**config.mk**
```make
export PLATFORM = asap7
export DESIGN_NAME = softmax_norm
export DESIGN_NICKNAME = d
export VERILOG_FILES = /design/src/rtl/softmax_norm.sv
export SDC_FILE = /design/constraint.sdc
export NUM_CORES = 1
export LEC_CHECK = 0
export BUFFER_PORTS_ARGS = -buffer_cell BUFx2_ASAP7_75t_R
export CORE_ASPECT_RATIO = 0.75
export CORE_UTILIZATION = 55
export CORNER = TC
export DETAILED_ROUTE_END_ITERATION = 8
export GPL_ROUTABILITY_DRIVEN = 0
export PLACE_DENSITY = 0.81
export SYNTH_ARGS = -nofsm -noshare
export SYNTH_HDL_FRONTEND = slang
export SYNTH_SLANG_ARGS = --single-unit
```
**constraint.sdc**
```tcl
# times in ps, capacitances in fF
create_clock -name clk -period 1280 [get_ports clk]
set_input_delay 256 -clock clk [delete_from_list [all_inputs] [get_ports clk]]
set_output_delay 256 -clock clk [all_outputs]
set_load 3 [all_outputs]
```
**src/rtl/softmax_norm.sv**
```systemverilog
// softmax_norm: normalises a vector of NUM_CLASSES exp values into probabilities.
// Each vector is collected and summed. Each element is then divided by the sum,
// one element at a time, using a bit-serial restoring divider. Each quotient is
// returned in the same unsigned Q format as the input.
// Optional feature: define SOFTMAX_ARGMAX_EN to add norm_argmax_out. This output
// carries the index of the largest input, with the lowest index winning on ties.
module softmax_norm #(
  parameter int NUM_CLASSES = 10,
  parameter int DATA_WIDTH  = 16,
  parameter int FRACTION    = 8
) (
  input  logic                  clk,
  input  logic                  rst,
  output logic                  norm_ready_in,
  input  logic                  norm_valid_in,
  input  logic [DATA_WIDTH-1:0] norm_data_in,
  input  logic                  norm_ready_out,
  output logic                  norm_valid_out,
  output logic [DATA_WIDTH-1:0] norm_data_out,
  output logic                  norm_last_out
`ifdef SOFTMAX_ARGMAX_EN
  ,
  output logic [$clog2(NUM_CLASSES)-1:0] norm_argmax_out
`endif
);

  localparam int KW    = $clog2(NUM_CLASSES);
  localparam int SUM_W = DATA_WIDTH + KW;
  localparam int QW    = DATA_WIDTH + FRACTION;
  localparam int CW    = $clog2(QW + 1);
  localparam logic [KW-1:0] K_LAST   = KW'(NUM_CLASSES - 1);
  localparam logic [CW-1:0] CNT_LAST = CW'(QW);

  typedef enum logic [1:0] {COLLECT, DIVIDE, OUTPUT} state_t;

  state_t                state;
  logic [KW-1:0]         k;
  logic [SUM_W-1:0]      acc;
  logic [CW-1:0]         cnt;
  logic [QW-1:0]         dvd;
  logic [SUM_W-1:0]      rem;
  logic [QW-1:0]         quo;
  logic [DATA_WIDTH-1:0] x [NUM_CLASSES];

  logic                  in_hs;
  logic [SUM_W:0]        rem_shift;
  logic [SUM_W:0]        rem_sub;
  logic                  qbit;
  logic [SUM_W-1:0]      rem_next;
  logic [QW-1:0]         quo_next;

  // Input is only accepted while collecting and never while reset is asserted.
  assign norm_ready_in = (state == COLLECT) && !rst;
  assign in_hs         = norm_valid_in && norm_ready_in;

  // One restoring-division step. A zero divisor forces every quotient bit to 0.
  always_comb begin
    rem_shift = {rem, dvd[QW-1]};
    rem_sub   = rem_shift - {1'b0, acc};
    qbit      = (acc != '0) && (rem_shift >= {1'b0, acc});
    rem_next  = qbit ? rem_sub[SUM_W-1:0] : rem_shift[SUM_W-1:0];
    quo_next  = {quo[QW-2:0], qbit};
  end

  // Sample storage. This is a pure datapath array and needs no reset.
  always_ff @(posedge clk) begin
    if (in_hs) x[k] <= norm_data_in;
  end

  // Control FSM with the divider and the registered output stage.
  // In DIVIDE, cnt==0 loads the dividend. cnt 1..QW then each produce one quotient bit.
  always_ff @(posedge clk) begin
    if (rst) begin
      state          <= COLLECT;
      k              <= '0;
      acc            <= '0;
      cnt            <= '0;
      dvd            <= '0;
      rem            <= '0;
      quo            <= '0;
      norm_valid_out <= 1'b0;
      norm_data_out  <= '0;
      norm_last_out  <= 1'b0;
    end else begin
      case (state)
        COLLECT: begin
          if (in_hs) begin
            acc <= acc + SUM_W'(norm_data_in);
            if (k == K_LAST) begin
              state <= DIVIDE;
              k     <= '0;
              cnt   <= '0;
            end else begin
              k <= k + 1'b1;
            end
          end
        end
        DIVIDE: begin
          if (cnt == '0) begin
            dvd <= QW'(x[k]) << FRACTION;
            rem <= '0;
            quo <= '0;
            cnt <= cnt + 1'b1;
          end else begin
            dvd <= dvd << 1;
            rem <= rem_next;
            quo <= quo_next;
            if (cnt == CNT_LAST) begin
              state          <= OUTPUT;
              cnt            <= '0;
              norm_valid_out <= 1'b1;
              norm_data_out  <= quo_next[DATA_WIDTH-1:0];
              norm_last_out  <= (k == K_LAST);
            end else begin
              cnt <= cnt + 1'b1;
            end
          end
        end
        OUTPUT: begin
          if (norm_ready_out) begin
            norm_valid_out <= 1'b0;
            norm_last_out  <= 1'b0;
            if (k == K_LAST) begin
              state <= COLLECT;
              k     <= '0;
              acc   <= '0;
            end else begin
              state <= DIVIDE;
              k     <= k + 1'b1;
            end
          end
        end
        default: state <= COLLECT;
      endcase
    end
  end

`ifdef SOFTMAX_ARGMAX_EN
  logic [DATA_WIDTH-1:0] max_val;
  logic [KW-1:0]         max_idx;
  logic                  new_max;

  // A strictly greater value is required to replace the current maximum, so the lowest index wins ties.
  assign new_max = (k == '0) || (norm_data_in > max_val);

  // Track the running maximum. The published index changes only when the vector completes.
  always_ff @(posedge clk) begin
    if (rst) begin
      max_val         <= '0;
      max_idx         <= '0;
      norm_argmax_out <= '0;
    end else if (in_hs) begin
      if (new_max) begin
        max_val <= norm_data_in;
        max_idx <= k;
      end
      if (k == K_LAST) norm_argmax_out <= new_max ? k : max_idx;
    end
  end
`endif

endmodule

```
* After elaboration in Yosys (flattened, before gate mapping)
Memories as Yosys holds them, arrays and structs flattened. A register that Yosys moved wholly into a read port is not among the register bits.
Cells that the tools add are included.
** Operators by class
- Equality and inequality tests :: 10
- Magnitude comparators :: 1
- Reduce and logical (&&, ||, !) cells :: 16
- Muxes and demuxes :: 35
- Add/sub/neg operators :: 4
- Bitwise gates (word level) :: 1
** Operator list (number)
- $mux 20 :: 5
- $pmux 20 s2 :: 1
- $mux 24 :: 1
- $ge 21x20->1 :: 1
- $add 20x16->20 :: 1
- $mux 4 :: 5
- $mux 5 :: 4
- $reduce_bool 20->1 :: 1
- $sub 20x20->20 :: 1
- $mux 15 :: 1
- $mux 2 :: 5
- $ne 2x2->1 const B :: 5
- $pmux 5 s2 :: 1
- $reduce_and 3->1 :: 3
- $mux 1 :: 8
- $pmux 4 s2 :: 1
- $reduce_and 4->1 :: 2
- $pmux 2 s3 :: 1
- $reduce_bool 2->1 :: 3
- $add 5x1->5 const B :: 1
- $eq 5x5->1 const B :: 1
- $logic_not 5->1 :: 1
- $reduce_and 5->1 :: 1
- $add 4x1->4 const B :: 1
- other kinds (9) :: 12
** Word-level totals
- Bits of input ports :: 20
- Register bits after elaboration :: 108
- Bits in writable memories :: 160
- Output and inout bits :: 19
- Word-level logic and storage cells :: 78
- Memories :: 1
** Memories
- x :: depth 10, bits a word 16, read ports 1, clocked after Yosys merged registers in 1, wr ports 1, RTL line 43 : logic [DATA_WIDTH-1:0] x [NUM_CLASSES];

* Depth between registers and ports, before layout
Gate-level depths: netlist of run 1.
- Depth after elaboration :: 7
- Gate-level depth with buffers :: 12

* Worst setup path before layout of run 1
Ideal clock, no wire load.
- Path type :: input port to output port
- From :: input rst
- To :: output norm_ready_in
- Stages :: 5
- Slack :: 589.9 ps
- Required time :: 1024.0 ps
- Arrival time :: 434.1 ps
- Buffers on the path :: 4
- Cells stage by stage :: BUFx2 > BUFx2 > BUFx2 > BUFx2 > NOR2x1
** Between the ends
- Longest elaborated chain between the ends :: 2
** Ends and longest elaborated chain
- start, declared :: RTL line 13 : input logic rst,
- $logic_not 1->1 :: RTL line 53 : assign norm_ready_in = (state == COLLECT) && !rst;
- $logic_and 1x1->1 :: RTL line 53
- end, declared :: RTL line 14 : output logic norm_ready_in,
Every way passes these cells.

* Worst setup path after layout of run 1
Ends and elaborated chain as after synthesis.

==> summary.md, run 1 <==
| Metric | Value |
|---|---|
| Synth unique cells | `43` |
| Final WL | `4.25 mm` |
| CP cell instances | `BUFx2, BUFx3, NOR2x1, BUFx2` |
| Synth Flop Type | `DFFHQNx1` |
| Clock Latency Late Sink | `between 80 and 90 ps` |
| Clock Skew | `roughly 10 ps` |
| Fin. Hold Viols | `0` |
| Fmax | `between 1000 and 1500 MHz` |
| Largest delay contributor family on the critical path | `buffers and inverters` |
| GR Util All Layers | `0.107` |
| Fin crit period | `around 680 ps` |
| H-tree depth | `1` |
| Largest net degree at the start of global routing | `62` |
| Nets | `~1600` |
| Post-synth top cells | `DFFHQNx1, AO21x1, NAND2x1` |
| Area Growth Syn to Fin | `1.95%` |
| FFs w/ async S/R, synth | `0` |
| FF+latch count, synth | `264` |
| WP data arrival | `approximately 420 ps` |
| Max-Slew Margin vs Limit | `0.0921` |
| Die H | `about 19 um` |
| Buffers and inverters on the worst path | `3` |
| Max_cap viols | `0` |
| Post-DRT Antenna Nets | `0` |
| Fill count | `roughly 1800` |
| # rows | `62` |
| Unrepaired setup endpoints after global routing | `no` |
| CP Launch Type | `input port` |
| CP most frequent cell | `BUFx2` |
| Ant. Diodes | `0` |
| Outcome | `finished, final reports clean` |
| Worst hold endpoint | `dvd[19]` |
| Post-CTS Setup Bufs | `0` |
| Reg-to-reg endpoint | `dvd[23]` |
| CTS buffer count | `15` |
| R2R Setup Slk | `around 760 ps` |
| Die W | `approximately 25 um` |
| Initial DRC count | `approximately 380` |
| Pleak | `slightly above 200 nW` |
| Pwr dens | `2870 nW/um^2` |
| Hold path start | `dvd[19]` |
| WHS Path Cells | `1` |
| Synth Warn # | `1` |
| Dominant cells by area after synthesis | `DFFHQNx1, AO21x1, NAND2x1, OA21x2, OA211x2` |
| Reg2Reg Depth | `8` |
| CTS Buffer Depth | `3` |
| Die ar. | `roughly 470 sq um` |
| Yosys top cell area share | `0.362` |
| Boundary pin count | `39` |
| CP max stage cell | `BUFx3` |
| Max IR drop VDD | `about 1.6 mV` |
| Wire per inst | `2.43 um` |
| Pwr Total | `roughly 0.00062 W` |
| Crit path kind | `in -> out` |
| DP Area | `about 210 sq um` |
| Critical path peak fanout | `between 50 and 60` |
| Worst slew pin tran | `291 ps` |
| Setup TNS | `0 ps` |
| Leading area contributor after synthesis | `DFFHQNx1` |
| Final Util | `0.571` |
| Hold WC Path Type | `reg -> reg` |
| CTS tree | `built` |
| Core area | `between 300 and 400 sq um` |
| Number of hold buffers added after cts | `0` |
| Share of cells above drive strength 1 | `0.317` |
| Clock root cell | `BUFx8` |
| Crit end category | `output port` |
| Buffers on Ports | `38` |
| # clock sinks | `approximately 260` |
| DR pass1 iterations | `4` |
| Final instance area | `~220 sq um` |
| Mapped Area | `roughly 210 sq um` |
| Fin. max-slew vios | `0` |
| First-pass GRT wire length | `around 6.6 mm` |
| Vias per cell | `~8.4` |
| Sequential element share of the synthesized area | `0.362` |
| Post-Syn Instances | `1682` |
| Post-Syn Area per Cell | `0.126 sq um` |
| Setup-failing EPs final | `0` |
| Cts repair resizes | `0` |
| Final period util | `0.529` |
| Gr ovfl total | `0` |
| Syn nets | `around 1700` |
| DR DRC count | `0` |
| Clock transition at path regs | `about 20 ps` |
| Vias | `approximately 15000` |
| Starting density of the core | `0.560` |
| Req. time, crit path | `around 1000 ps` |
| Vias in the first global route | `12700` |
| DP HPWL | `~2.8 mm` |
| Most frequent cell after synthesis | `DFFHQNx1` |
| CP max stage delay | `between 80 and 90 ps` |
==> registers in the layout, indices dropped and copies added (netlist names), named ones only <==
name,count
norm_data_out,16
quo,15
state,2
norm_last_out,1
cnt,5
dvd,16
x,160
norm_valid_out,1
rem,20
k,4
acc,20
==> metal layers <==
layer | part of all wire | wire, um | global-route usage | up-vias
M7 | 0 | 0 | 0 | -
M6 | 0 | 0 | 0 | 0
M5 | 0.017 | 72 | 0.0134 | 0
M4 | 0.12 | 528 | 0.0188 | 62
M3 | 0.44 | 1880 | 0.197 | 966
M2 | 0.42 | 1760 | 0.292 | 7969
M1 | - | - | - | 5583
==> power by group <==
part / switching, W / leakage, nW / internal, W
Combinational: 0.0000605 / 137 / 0.0000733
Sequential: 0.0000183 / 58.3 / 0.000274
Clock: 0.0000881 / 10.5 / 0.000109
Total: 0.000167 / 206 / 0.000456
==> worst max-delay path by stage <==
stage	startpoint	end	slack [ps]	depth (start not counted)
finish	rst	norm_ready_in	603	4
global route	rst	norm_ready_in	594	4
CTS	rst	norm_ready_in	595	4
detailed placement	rst	norm_ready_in	595	4
global placement	rst	norm_ready_in	593	4
floorplan	rst	norm_ready_in	590	5
==> cells in the final DEF, fill, tap and decap left out, types with 16 or more instances in the layout <==
master    count
AND5x1       16
AND2x2      107
NAND2x1     154
OR3x1        42
BUFx2        38
NOR2x1      119
OR2x2        17
AND3x1       32
INVx1       127
DFFHQNx1    262
XNOR2x2      47
AOI21x1      19
OA211x2     102
AO21x1      173
AO32x1       19
OA21x2      118
OAI21x1      60
MAJx2        17
==> final cells by class <==
type / count / area (sq um) / area share
clock inverter: 2 / 0.496 / 0.00229
tap: 124 / 3.62 / 0.0167
sequential: 264 / 77.0 / 0.355
clock buffer: 24 / 6.50 / 0.0300
inverter: 130 / 5.73 / 0.0264
timing repair buffer: 53 / 4.08 / 0.0188
multi-input combinational: 1147 / 119 / 0.551
==> logic make-up (layout without fill, tap and decap cells) <==
group / Yosys count / count (layout) / synth area share
compound gates: 544 / 544 / 0.280
xor+xnor: 62 / 62 / 0.0475
fa+ha+maj: 19 / 19 / 0.0124
buf+inv: 271 / 209 / 0.0768
flops: 264 / 264 / 0.362
simple gates: 522 / 522 / 0.221
==> through the flow <==
stage / setup WS, ps / instances / hold slack (ps)
floorplan: 590 / 1682 / 53.4
global placement: 593 / 1718 / 56.8
detailed placement: 595 / 1718 / 56.3
CTS: 595 / 1744 / 57.3
global route: 594 / 1744 / 59.4
finish: 603 / 1744 / 57.2
Note: power is estimated with default switching activity, not from simulation.
==> run 2, diff against run 1 <==
PLACE_DENSITY = 0.84   (was 0.81)
clock period = 555 ps   (was 1280 ps; I/O delays follow)
==> run 2 against run 1 <==
  * Utilization increased by 0.065 points
  * Count of clock-buffer cells in the layout down 2
  * Die area stayed put
  * Non-clock buffer count grew 8
  * Final cell count is 0.46% higher
  * Largest power group unchanged
  * Design area is 0.11% higher
==> summary.md, run 2 (synthesis results as in run 1) <==
| Metric | Value |
|---|---|
| Clock Latency Late Sink | `between 80 and 90 ps` |
| Nets | `roughly 1600` |
| Area Growth Syn to Fin | `2.06%` |
| Clock Skew | `approximately 11 ps` |
| Ant. Diodes | `0` |
| Initial DRC count | `358` |
| Die ar. | `470 sq um` |
| Pleak | `roughly 210 nW` |
| Clock root cell | `BUFx8` |
| DR DRC count | `0` |
| Reg with most FFs | `x` |
| Final WL | `approximately 4.4 mm` |
| Req. time, crit path | `around 620 ps` |
| Crit path kind | `reg -> reg` |
| CTS Buffer Depth | `3` |
| M2 Wirelength | `1.73 mm` |
| Boundary pin count | `39` |
| Buffers and inverters on the worst path | `1` |
| Pwr dens | `6470 nW/um^2` |
| DP HPWL | `~2.9 mm` |
| Dpl cells | `approximately 1700` |
| Fin. max-slew vios | `0` |
| M3 WL | `between 1.5 and 2 mm` |
| Cts repair resizes | `0` |
| Outcome | `finished, final reports clean` |
| DR pass1 iterations | `4` |
| Post-DRT Antenna Nets | `0` |
| Most common cell after layout, fill and taps aside | `DFFHQNx1` |
| Hold WC Path Type | `reg -> reg` |
| Fmax | `around 2200 MHz` |
| First-pass GRT wire length | `between 6 and 7 mm` |
| Unrepaired setup endpoints after global routing | `no` |
| Critical path peak fanout | `26` |
| CP max stage cell | `DFFHQNx1` |
| CTS buffer count | `15` |
| Most frequent cells in the layout | `DFFHQNx1, AO21x1, NAND2x1` |
| Setup TNS | `0 ps` |
| Gr ovfl total | `0` |
| CP Launch Type | `register` |
| Vias in the first global route | `approximately 13000` |
| Largest net degree at the start of global routing | `60` |
| Leading registers by flop count | `x (160), acc (20), rem (20)` |
| Final period util | `0.819` |
| Largest delay contributor family on the critical path | `compound AO/OA/AOI/OAI gates` |
| Max-Slew Margin vs Limit | `0.409` |
| Share of cells above drive strength 1 | `0.320` |
| Vias | `between 10000 and 15000` |
| # clock sinks | `roughly 260` |
| Post-CTS Setup Bufs | `0` |
| Core area | `~380 sq um` |
| Die H | `~19 um` |
| WP data arrival | `between 500 and 600 ps` |
| Max IR drop VDD | `~3.7 mV` |
| Vias per cell | `between 8 and 9` |
| CP max stage delay | `approximately 77 ps` |
| Die W | `~25 um` |
| Starting density of the core | `0.560` |
| H-tree depth | `1` |
| Worst slew pin tran | `between 150 and 200 ps` |
| Max FFs per register | `160` |
| Fin. Hold Viols | `0` |
| Max_cap viols | `0` |
| Crit end category | `register` |
| # rows | `62` |
| GR Util All Layers | `0.111` |
| Cell Count, Final, Fillers Out | `about 1800` |
| Number of hold buffers added after cts | `0` |
| Wire per inst | `roughly 2.5 um` |
| Buffers on Ports | `38` |
| Fin crit period | `between 400 and 500 ps` |
| CTS tree | `built` |
| M4 Routed Length | `~650 um` |
| Clock transition at path regs | `approximately 18 ps` |
| CP cell instances | `INVx1, AO22x1, AO32x1, OA21x2, OR4x1, AO31x2, OA31x2, XNOR2x1, OAI22x1` |
| Setup-failing EPs final | `0` |
[run 2: changes by cell type in the layout (fill, tap and decap cells not counted), sizes merged]
cell,change
INV,+2
BUF,+6
[run 2: final timing paths]
| path | start | end | slack (ps) | cells after the start |
|---|---|---|---|---|
| worst min register to register | dvd[17] | dvd[17] | 57 | 1 |
| worst min-delay path | dvd[17] | dvd[17] | 57 | 1 |
| worst max-delay path | rem[2] | rem[18] | 101 | 9 |
| worst max register to register | rem[2] | rem[18] | 101 | 9 |
[run 2: routing by layer]
layer | part of all wire | global-route usage | vias up
M6 | 0.00045 | 0 | 0
M3 | 0.45 | 0.208 | 1128
M1 | - | - | 5598
M7 | 0 | 0 | -
M4 | 0.15 | 0.0300 | 66
M5 | 0.012 | 0.0111 | 2
M2 | 0.39 | 0.292 | 8134
[run 2: cell type report]
cell class	count	area, sq um
Clock buffer	22	5.64
Inverter	130	5.73
Sequential cell	264	77.0
Fill cell	1814	163
Multi-Input combinational cell	1147	119
Timing Repair Buffer	61	5.02
Tap cell	124	3.62
Clock inverter	4	0.671
[run 2: where the power goes]
group / total (W) / internal, W / switching [W]
sequential: 0.000673 / 0.000632 / 0.0000406
combinational: 0.000311 / 0.000170 / 0.000141
clock: 0.000419 / 0.000217 / 0.000202
[run 2: per-stage QoR]
stage / hold WS [ps] / util / area (sq um) / power (W) / setup WS [ps]
floorplan: 53.4 / - / 213 / 0.000972 / 105
global placement: 57.2 / 0.555 / 211 / 0.000995 / 63.5
detailed placement: 57.2 / 0.555 / 211 / 0.000999 / 61.5
CTS: 57.7 / 0.572 / 217 / 0.00140 / 108
global route: 58.7 / 0.572 / 217 / 0.00143 / 90.6
finish: 57.4 / 0.572 / 217 / 0.00140 / 101
